==> config.mk <==
export PLATFORM = asap7
export DESIGN_NAME = mc_control
export DESIGN_NICKNAME = d
export VERILOG_FILES = /design/src/rtl/mc_control.sv
export SDC_FILE = /design/constraint.sdc
export NUM_CORES = 1
export LEC_CHECK = 0
export BUFFER_PORTS_ARGS = -buffer_cell BUFx2_ASAP7_75t_R
export CAP_MARGIN = 20
export CORE_MARGIN = 2
export CORE_UTILIZATION = 44
export CORNER = WC
export DETAILED_ROUTE_END_ITERATION = 6
export GPL_ROUTABILITY_DRIVEN = 0
export PLACE_DENSITY_LB_ADDON = 0.15
export SETUP_SLACK_MARGIN = 10.0
export SLEW_MARGIN = 5
export SYNTH_ARGS = -nofsm -noshare
export SYNTH_HDL_FRONTEND = slang
export SYNTH_SLANG_ARGS = --single-unit
==> constraint.sdc <==
# times in ps, capacitances in fF
create_clock -name clk -period 330 [get_ports clk]
set_input_delay 49.5 -clock clk [delete_from_list [all_inputs] [get_ports clk]]
set_output_delay 49.5 -clock clk [all_outputs]
set_load 5 [all_outputs]
==> src/rtl/mc_control.sv <==
// ---------------------------------------------------------------------------
// mc_control
//
// Multi-cycle controller for a small MIPS-like datapath. A single FSM walks
// each instruction through fetch, decode, execute, memory and write-back
// states. All datapath controls are combinational decodes of the current
// state and the instruction fields. The only registered outputs are the state
// itself and the sticky illegal flag.
//
// Ports
//   clk        in   1  rising-edge clock
//   reset      in   1  synchronous, active-high reset
//   op         in   6  instruction[31:26] from the instruction register
//   funct      in   6  instruction[5:0]
//   zero       in   1  ALU zero flag, used by beq
//   mem_ready  in   1  memory handshake; access completes when high
//   pc_we      out  1  PC write enable
//   ir_we      out  1  instruction register write enable
//   mem_re     out  1  memory read request
//   mem_we     out  1  memory write request
//   reg_we     out  1  register file write enable
//   ext_op     out  1  immediate extension: 1 sign, 0 zero
//   alu_src_a  out  1  0 PC, 1 rs
//   alu_src_b  out  2  0 rt, 1 const 4, 2 ext imm, 3 ext imm << 2
//   alu_ctl    out  3  0 add, 1 sub, 2 and, 3 or, 4 slt
//   reg_dst    out  1  0 rt, 1 rd
//   mem_to_reg out  1  0 ALU result, 1 memory data
//   pc_src     out  2  0 ALU result, 1 ALUOut, 2 jump target
//   state      out  4  current FSM state (debug)
//   illegal    out  1  sticky unsupported-instruction flag
// ---------------------------------------------------------------------------
module mc_control (
  input  logic       clk,
  input  logic       reset,
  input  logic [5:0] op,
  input  logic [5:0] funct,
  input  logic       zero,
  input  logic       mem_ready,
  output logic       pc_we,
  output logic       ir_we,
  output logic       mem_re,
  output logic       mem_we,
  output logic       reg_we,
  output logic       ext_op,
  output logic       alu_src_a,
  output logic [1:0] alu_src_b,
  output logic [2:0] alu_ctl,
  output logic       reg_dst,
  output logic       mem_to_reg,
  output logic [1:0] pc_src,
  output logic [3:0] state,
  output logic       illegal
);

  typedef enum logic [3:0] {
    FETCH     = 4'd0,
    DECODE    = 4'd1,
    MEM_ADDR  = 4'd2,
    MEM_READ  = 4'd3,
    MEM_WB    = 4'd4,
    MEM_WRITE = 4'd5,
    R_EXEC    = 4'd6,
    R_WB      = 4'd7,
    BRANCH    = 4'd8,
    JUMP      = 4'd9,
    I_EXEC    = 4'd10,
    I_WB      = 4'd11,
    HALT      = 4'd12
  } state_t;

  localparam logic [5:0] OP_RTYPE = 6'h00;
  localparam logic [5:0] OP_J     = 6'h02;
  localparam logic [5:0] OP_BEQ   = 6'h04;
  localparam logic [5:0] OP_ADDI  = 6'h08;
  localparam logic [5:0] OP_ORI   = 6'h0D;
  localparam logic [5:0] OP_LW    = 6'h23;
  localparam logic [5:0] OP_SW    = 6'h2B;

  localparam logic [2:0] ALU_ADD = 3'd0;
  localparam logic [2:0] ALU_SUB = 3'd1;
  localparam logic [2:0] ALU_AND = 3'd2;
  localparam logic [2:0] ALU_OR  = 3'd3;
  localparam logic [2:0] ALU_SLT = 3'd4;

  localparam logic [1:0] SRCB_RT   = 2'd0;
  localparam logic [1:0] SRCB_FOUR = 2'd1;
  localparam logic [1:0] SRCB_IMM  = 2'd2;
  localparam logic [1:0] SRCB_IMM4 = 2'd3;

  localparam logic [1:0] PC_ALU    = 2'd0;
  localparam logic [1:0] PC_ALUOUT = 2'd1;
  localparam logic [1:0] PC_JUMP   = 2'd2;

  state_t cur_state;
  state_t nxt_state;

  // Raw enables before the reset gate.
  logic pc_we_raw;
  logic ir_we_raw;
  logic mem_re_raw;
  logic mem_we_raw;
  logic reg_we_raw;

  // R-type function decode: {supported, alu_ctl}.
  function automatic logic [3:0] r_decode(input logic [5:0] f);
    logic [3:0] res;
    case (f)
      6'h20:   res = {1'b1, ALU_ADD};
      6'h22:   res = {1'b1, ALU_SUB};
      6'h24:   res = {1'b1, ALU_AND};
      6'h25:   res = {1'b1, ALU_OR};
      6'h2A:   res = {1'b1, ALU_SLT};
      default: res = {1'b0, ALU_ADD};
    endcase
    return res;
  endfunction

  logic [3:0] r_dec;
  logic       r_ok;
  logic [2:0] r_ctl;

  assign r_dec = r_decode(funct);
  assign r_ok  = r_dec[3];
  assign r_ctl = r_dec[2:0];

  // ori is the only zero-extending immediate instruction.
  logic       i_ext;
  logic [2:0] i_ctl;

  assign i_ext = (op != OP_ORI);
  assign i_ctl = (op == OP_ORI) ? ALU_OR : ALU_ADD;

  // State register and sticky illegal flag.
  always_ff @(posedge clk) begin
    if (reset) begin
      cur_state <= FETCH;
      illegal   <= 1'b0;
    end else begin
      cur_state <= nxt_state;
      if (nxt_state == HALT) begin
        illegal <= 1'b1;
      end
    end
  end

  // Next-state and control decode.
  always_comb begin
    nxt_state  = cur_state;
    pc_we_raw  = 1'b0;
    ir_we_raw  = 1'b0;
    mem_re_raw = 1'b0;
    mem_we_raw = 1'b0;
    reg_we_raw = 1'b0;
    ext_op     = 1'b0;
    alu_src_a  = 1'b0;
    alu_src_b  = SRCB_RT;
    alu_ctl    = ALU_ADD;
    reg_dst    = 1'b0;
    mem_to_reg = 1'b0;
    pc_src     = PC_ALU;

    case (cur_state)
      FETCH: begin
        mem_re_raw = 1'b1;
        alu_src_b  = SRCB_FOUR;
        // IR load and PC increment happen together, only when the read lands.
        if (mem_ready) begin
          ir_we_raw = 1'b1;
          pc_we_raw = 1'b1;
          nxt_state = DECODE;
        end
      end

      DECODE: begin
        // Branch target is computed speculatively and parked in ALUOut.
        alu_src_b = SRCB_IMM4;
        ext_op    = 1'b1;
        case (op)
          OP_LW, OP_SW:     nxt_state = MEM_ADDR;
          OP_RTYPE:         nxt_state = R_EXEC;
          OP_BEQ:           nxt_state = BRANCH;
          OP_J:             nxt_state = JUMP;
          OP_ADDI, OP_ORI:  nxt_state = I_EXEC;
          default:          nxt_state = HALT;
        endcase
      end

      MEM_ADDR: begin
        alu_src_a = 1'b1;
        alu_src_b = SRCB_IMM;
        ext_op    = 1'b1;
        nxt_state = (op == OP_LW) ? MEM_READ : MEM_WRITE;
      end

      MEM_READ: begin
        mem_re_raw = 1'b1;
        if (mem_ready) begin
          nxt_state = MEM_WB;
        end
      end

      MEM_WB: begin
        reg_we_raw = 1'b1;
        mem_to_reg = 1'b1;
        nxt_state  = FETCH;
      end

      MEM_WRITE: begin
        mem_we_raw = 1'b1;
        if (mem_ready) begin
          nxt_state = FETCH;
        end
      end

      R_EXEC: begin
        alu_src_a = 1'b1;
        alu_ctl   = r_ctl;
        nxt_state = r_ok ? R_WB : HALT;
      end

      R_WB: begin
        // funct is still stable in the IR, so the ALU op is simply re-decoded.
        reg_we_raw = 1'b1;
        reg_dst    = 1'b1;
        alu_ctl    = r_ctl;
        nxt_state  = FETCH;
      end

      BRANCH: begin
        alu_src_a = 1'b1;
        alu_ctl   = ALU_SUB;
        pc_src    = PC_ALUOUT;
        pc_we_raw = zero;
        nxt_state = FETCH;
      end

      JUMP: begin
        pc_src    = PC_JUMP;
        pc_we_raw = 1'b1;
        nxt_state = FETCH;
      end

      I_EXEC: begin
        alu_src_a = 1'b1;
        alu_src_b = SRCB_IMM;
        ext_op    = i_ext;
        alu_ctl   = i_ctl;
        nxt_state = I_WB;
      end

      I_WB: begin
        reg_we_raw = 1'b1;
        ext_op     = i_ext;
        alu_ctl    = i_ctl;
        nxt_state  = FETCH;
      end

      HALT: begin
        nxt_state = HALT;
      end

      default: begin
        // Unreachable encodings are treated like an illegal instruction.
        nxt_state = HALT;
      end
    endcase
  end

  // Reset blocks every side effect in the cycle it is asserted.
  assign pc_we  = pc_we_raw  & ~reset;
  assign ir_we  = ir_we_raw  & ~reset;
  assign mem_re = mem_re_raw & ~reset;
  assign mem_we = mem_we_raw & ~reset;
  assign reg_we = reg_we_raw & ~reset;

  assign state = cur_state;

endmodule

Yosys cells after proc, flatten, opt, wreduce, memory -nomap -nowiden
Cells that the tools add are included.
- output and inout port bits: 21
- word-level logic and storage cells: 66
- input bits: 16
- register bits after elaboration: 5
- equal/unequal tests: 24
- mux-type cells: 22
- bitwise logic cells: 6
- reductions and logical operators: 12
- operators by type and width (operator ; count):
    $eq 6x6->1 const B ; 7
    $pmux 4 s5 ; 2
    $pmux 4 s8 ; 1
    $eq 4x4->1 const B ; 5
    $eq 4x3->1 const B ; 4
    $mux 4 ; 4
    $reduce_or 2->1 ; 7
    $eq 6x4->1 const B ; 2
    $pmux 3 s3 ; 1
    $eq 4x2->1 const B ; 2
    $mux 1 ; 8
    $eq 6x2->1 const B ; 1
    $eq 6x3->1 const B ; 1
    $logic_not 6->1 ; 1
    $ne 6x4->1 const B ; 1
    $pmux 2 s3 ; 1
    $and 1x1->1 ; 5
    $reduce_or 5->1 ; 1
    $eq 4x1->1 const B ; 1
    $logic_not 4->1 ; 1
    $pmux 2 s2 ; 1
    $reduce_or 4->1 ; 1
    $mux 3 ; 1
    $pmux 1 s3 ; 1
    other kinds (4) ; 4

Depth between registers and ports, before layout
Gate-level depths: netlist (run 1).
- depth after elaboration: 5
- depth in mapped cells: 7
- depth with buffers taken out: 5

Least setup slack after synthesis (run 1)
No wires, ideal clock.
- kind: register to output
- start: reg cur_state[3] (netlist: state[3])
- end: out alu_ctl[0]
- stages on the path, launching flop included: 7
- data arrival time: 324.8 ps
- required time: 280.5 ps
- path buffers: 1
- slack: -44.3 ps
- path through: DFFHQNx1 BUFx6f INVx3 AND2x2 AND3x2 OR2x2 AO21x2
- word-level cells in the longest chain between the ends: 3
- elaborated cells between the ends (all ways): 8
- classes of those cells: 5 x eq/ne; 1 x mux; 2 x reduce/logical
- ends and longest elaborated chain (item ; line ; source):
    start, declared ; 94 ; state_t cur_state;
    start signal, assigned ; 139 ; cur_state <= nxt_state;
    $eq 4x3->1 or $eq 4x4->1 (tied branches) ; 162 ; case (cur_state)
    $reduce_or 2->1 (no line) ; -- ;
    $pmux 3 s3 * ; 162 ;
    end, declared ; 47 ; output logic [2:0] alu_ctl,
Every way passes the cells marked *; elsewhere a longest branch is shown, timed or not.

Worst setup path in the final report (run 1)
Ends and elaborated chain as after synthesis.

==> results_dict.tcl, run 1 <==
set metrics [dict create \
    overflow 0 \
    finalCriticalPeriod_ps 408 \
    port_buffers 36 \
    end_kind "output port" \
    min_path_cells 3 \
    hold_path.class "in -> reg" \
    holdPathEnd "state[1]" \
    first_global_vias 1278 \
    top_layer "M5" \
    n_fill_cell 139 \
    ys_seq_elements 5 \
    grt_usage_pct 5.06 \
    synth_area_leader_cell "DFFHQNx1" \
    synth_cells 116 \
    cp_data_arrival_time_ps 358 \
    ant_nets 0 \
    first_iter_violations 46 \
    dp.cells 210 \
    htree_levels 1 \
    hold_viol 0 \
    avgSynthCellArea_um2 0.107 \
    cts_tree "built" \
    crit_type "reg -> out" \
    grt_pass1_wl_um 589 \
    viasPerCell 6.15 \
    nets 200 \
    fmax_mhz 2450 \
    start_kind "flip-flop" \
    min_from "op[4]" \
    dr.pass1.iters 4 \
    cp_max_fo 5 \
    wl_m3_um 173 \
    rsz0062_at_grt "true" \
    place_hpwl_um 306 \
    yosysSeqAreaShare_pct 11.7 \
    drc_errors 0 \
    cts_buffer_depth 2 \
    rows 19 \
    synth_area_leaders "DFFHQNx1 12%, AND3x1 8.4%, BUFx6f 7.0%" \
    synth_cell_type_count 34 \
    clock_latency_ps 54 \
    io_pins 37 \
    reg2reg_slack_ps -26 \
    timing.final.crit_share_pct 124 \
    hold_slack_ps 45.8 \
    synth_fp_nets 132 \
    final_cell_mix "45 x BUFx2, 15 x BUFx6f, 13 x BUFx3, 11 x INVx1, 10 x AND3x1" \
    max-slew-margin-rel_pct 74.0 \
    setup-violations-final 20 \
    synth_top_cell_area_share_pct 11.7 \
    clkTransAtPathRegs_ps 20 \
    worst_r2r_path_depth 7 \
    violations "setup timing" \
    wire_per_inst_um 1.70 \
    final_util_pct 75.3 \
    p_leak_nw 367 \
    synth_flop_cell "DFFHQNx1" \
    worstReg2RegStart "state[3]" \
    routed_wl_um 375 \
    multi_input_area_um2 9.58 \
    die_x_um 9.32 \
    drive_gt1_share_pct 63.4 \
    wl_m4_um 37 \
    vdd_drop_max_uv 1890 \
    numCtsBuffers 3 \
    finalMaxSlewViolations 0 \
    final_common_cell "BUFx2" \
    maxCapViolations 0 \
    fin_cells 221 \
    synthArstFlopShare_pct 0 \
    syn_area_um2 12.4 \
    wl_m2_um 145 \
    cts_hold_buf 0 \
    dpl_worst_slack_ps -32.4 \
    power_per_cell_area_nw_per_um2 4220 \
    timing.rr.end "illegal" \
    core_um2 26.9 \
    finalPower_uw 85.4 \
    clock-sinks 5 \
    ff_latch_area_um2 1.46 \
    die_y_um 9.32 \
    setup_ws_ps -77.7 \
    diodes 0 \
    area_growth_pct 62.6 \
    die_area_um2 86.8 \
    root_buffer "BUFx2" \
    via_count 1359 \
    ys.warnings.count 1 \
    initial_core_util_pct 46.3 \
    grt_start_max_net_pins 13 \
    crit_required_ps 281 \
    status "complete, but fails checks" \
    clock_skew_ps 3.01 \
    tightest_slew_ps 83.0 \
]
[cells in the mapped netlist, types with 2 or more instances]
master	n
AND3x1	12
INVx1	12
OA21x2	8
AND2x2	7
NOR2x1	7
OR3x1	7
OR4x1	7
AO21x1	6
BUFx6f	6
DFFHQNx1	5
AND4x1	4
AOI21x1	4
OA211x2	4
AND5x1	2
AOI211x1	2
BUFx2	2
INVx3	2
NAND2x1	2
OR2x2	2
[how the worst max path moves through the flow]
stage | startpoint | endpoint | slack [ps] | depth (start not counted)
2_1_floorplan | state[3] | alu_ctl[0] | -20 | 6
6_report | state[3] | alu_ctl[0] | -78 | 7
4_1_cts | state[3] | alu_ctl[0] | -77 | 7
3_5_place_dp | state[3] | alu_ctl[0] | -32 | 7
3_3_place_gp | state[3] | alu_ctl[0] | -26 | 7
5_1_grt | state[3] | alu_ctl[0] | -87 | 7
[registers in the layout (all words and copies together), names as in the netlist]
signal   flops
illegal      1
state        4
[kinds of logic (layout without fill, tap and decap cells)]
kind of cell / count (synthesis) / in the layout / synth area share [%]
buffers and inverters: 25 / 92 / 15.7
AO/OA/AOI/OAI: 31 / 31 / 28.8
AND/OR/NAND/NOR: 54 / 54 / 42.4
flip-flops: 5 / 5 / 11.7
XOR/XNOR: 1 / 1 / 1.29
[timing repair]
| action | in CTS | in global routing |
|---|---|---|
| resized for setup | 32 | 20 |
| endpoints found under the setup margin | 20 | 22 |
| pin swaps | 7 | 1 |
| setup buffers | 3 | 6 |
[where the power goes]
group,switching (mW),leakage [nW],internal (mW),total (mW)
Combinational,0.0269,350,0.0262,0.0534
Clock,0.00607,3.77,0.00943,0.0155
Sequential,0.000792,13.1,0.0157,0.0165
[routing by layer]
| layer | up-vias | global-route usage, % |
|---|---|---|
| M7 | - | 0 |
| M6 | 0 | 0 |
| M5 | 0 | 1.59 |
| M4 | 19 | 2.36 |
| M3 | 96 | 9.70 |
| M2 | 693 | 11.0 |
| M1 | 551 | - |
[critical path, cell delays in order (launching register included)]
cell and delay (ps):
DFFHQNx1 80, BUFx6f 35, INVx8 11, AND2x4 31, AND3x4 41, OR2x2 35
AO21x2 40, BUFx6f 30
[metrics by stage]
step                      cell area (um2)  setup TNS, ps
after floorplan                      13.0          -35.6
after global placement               17.9           -143
after detailed placement             17.9           -179
after CTS                            19.3           -893
after global routing                 20.2          -1094
final                                20.2           -910
[layout make-up]
| class | instances | area share (%) |
|---|---|---|
| tap | 38 | 5.48 |
| clock buffer | 4 | 1.44 |
| timing repair buffer | 72 | 33.7 |
| inverter | 16 | 4.83 |
| multi-input combinational | 86 | 47.4 |
| sequential | 5 | 7.21 |
No activity file was read; power rests on OpenSTA's default activity.
==> run 2, diff against run 1 <==
- PLACE_DENSITY: unset -> 0.76
- PLACE_DENSITY_LB_ADDON: 0.15 -> unset
==> results_dict.tcl, run 2 (synthesis results as in run 1) <==
set metrics [dict create \
    status "complete, but fails checks" \
    violations "setup timing" \
    drc_errors 0 \
    pwr-share-clk_pct 24.5 \
    p_comb_share_pct 58.6 \
    grtUsagem3_pct 12.0 \
    drive_gt1_share_pct 63.8 \
    area_growth_pct 68.0 \
    maxCapViolations 0 \
    die_area_um2 86.8 \
    ant_nets 0 \
    numCtsBuffers 3 \
    place_hpwl_um 320 \
    timing.final.crit_share_pct 122 \
    wire_per_inst_um 1.78 \
    core_um2 26.9 \
    overflow 0 \
    p_sw_share_pct 36.3 \
    grt_usage_pct 5.31 \
    final_cell_mix "44 x BUFx2, 22 x BUFx6f, 11 x INVx1, 10 x AND3x1, 10 x BUFx3" \
    grtUsagem4_pct 1.20 \
    tightest_slew_ps 80.0 \
    p_leak_nw 385 \
    vdd_drop_max_uv 3110 \
    setup_ws_ps -72.2 \
    die_y_um 9.32 \
    dr.pass1.iters 2 \
    clock_skew_ps 5.32 \
    cts_tree "built" \
    crit_required_ps 281 \
    clock-sinks 5 \
    port_buffers 36 \
    die_x_um 9.32 \
    grt_busiest_layer "M3" \
    end_kind "output port" \
    max-slew-margin-rel_pct 75.0 \
    switchingPower_uw 35.0 \
    cts_buffer_depth 2 \
    htree_levels 1 \
    crit_type "reg -> out" \
    initial_core_util_pct 46.3 \
    clkTransAtPathRegs_ps 24 \
    first_iter_violations 22 \
    rows 19 \
    setup-violations-final 20 \
    finalMaxSlewViolations 0 \
    via_count 1387 \
    largest_reg_flops 4 \
    fmax_mhz 2490 \
    worst_r2r_path_depth 6 \
    cp_data_arrival_time_ps 353 \
    clock_latency_ps 55 \
    cp_max_fo 4 \
    finalPower_uw 96.5 \
    first_global_vias 1331 \
    finalCriticalPeriod_ps 402 \
    hold_path.class "in -> reg" \
    start_kind "flip-flop" \
    nets 202 \
    viasPerCell 6.22 \
    diodes 0 \
    hold_viol 0 \
    cts_hold_buf 0 \
    power.share.sequential_pct 16.9 \
    root_buffer "BUFx2" \
    rsz0062_at_grt "true" \
    grt_start_max_net_pins 12 \
    p_int_uw 61.0 \
    grt_pass1_wl_um 619 \
    power_per_cell_area_nw_per_um2 4620 \
    final_util_pct 77.8 \
    routed_wl_um 398 \
    final_common_cell "BUFx2" \
    n_fill_cell 120 \
    min_path_cells 3 \
    gr-usage-m2_pct 10.2 \
    io_pins 37 \
]
==> run 2: cell count changes in the layout (fill, tap and decap cells not counted), sizes merged <==
cell  previous run  this run
BUF             76        78
==> run 2: timing repair <==
item,CTS,global route
pin swaps,10,7
setup endpoints to repair,22,22
setup buffers,10,1
gates resized for setup,52,4
==> run 2: critical path, stage by stage, from the launching register on <==
cell and delay, ps:
DFFHQNx1 106, BUFx6f 44, AND3x4 42, OR2x2 34, AO21x2 40, BUFx6f 30
==> run 2: final timing paths <==
check            from    endpoint  slack [ps]
max          state[1]  alu_ctl[0]         -72
min             op[4]    state[1]          42
max reg2reg  state[1]    state[0]         -34
min reg2reg   illegal     illegal         120
==> run 2: final cells by class <==
type                       count  area (um2)  share of cell area (%)
clock buffer                   4       0.423                    2.02
sequential                     5        1.46                    6.98
multi-input combinational     86        9.74                    46.6
timing repair buffer          74        7.19                    34.4
inverter                      16       0.977                    4.68
tap                           38        1.11                    5.30
==> run 2: per-layer routing <==
metal	vias up	share of wire, %	routed length (um)
M3	97	52	205
M7	-	0	0
M5	0	4.5	18
M2	717	34	137
M6	0	0	0
M1	555	-	-
M4	18	9.0	36
==> run 2: power groups by stage <==
stage | Sequential [mW] | Combinational [mW] | Clock, mW
detailed placement | 0.0167 | 0.0489 | 0
global placement | 0.0167 | 0.0483 | 0
floorplan | 0.0168 | 0.0343 | 0
finish | 0.0163 | 0.0565 | 0.0236
CTS | 0.0163 | 0.0558 | 0.0236
global route | 0.0163 | 0.0584 | 0.0242
==> run 2: metrics by stage <==
stage / std cells / hold WS (ps) / instance area (um2) / worst slack [ps] / setup TNS, ps
after floorplan: 116 / 65.3 / 13.0 / -20.4 / -35.6
after global placement: 209 / 104 / 18.1 / -23.9 / -158
after detailed placement: 209 / 104 / 18.1 / -26.6 / -196
after CTS: 223 / 41.8 / 20.7 / -70.4 / -874
after global routing: 223 / 42.5 / 20.9 / -78.7 / -1051
final: 223 / 41.6 / 20.9 / -72.2 / -907
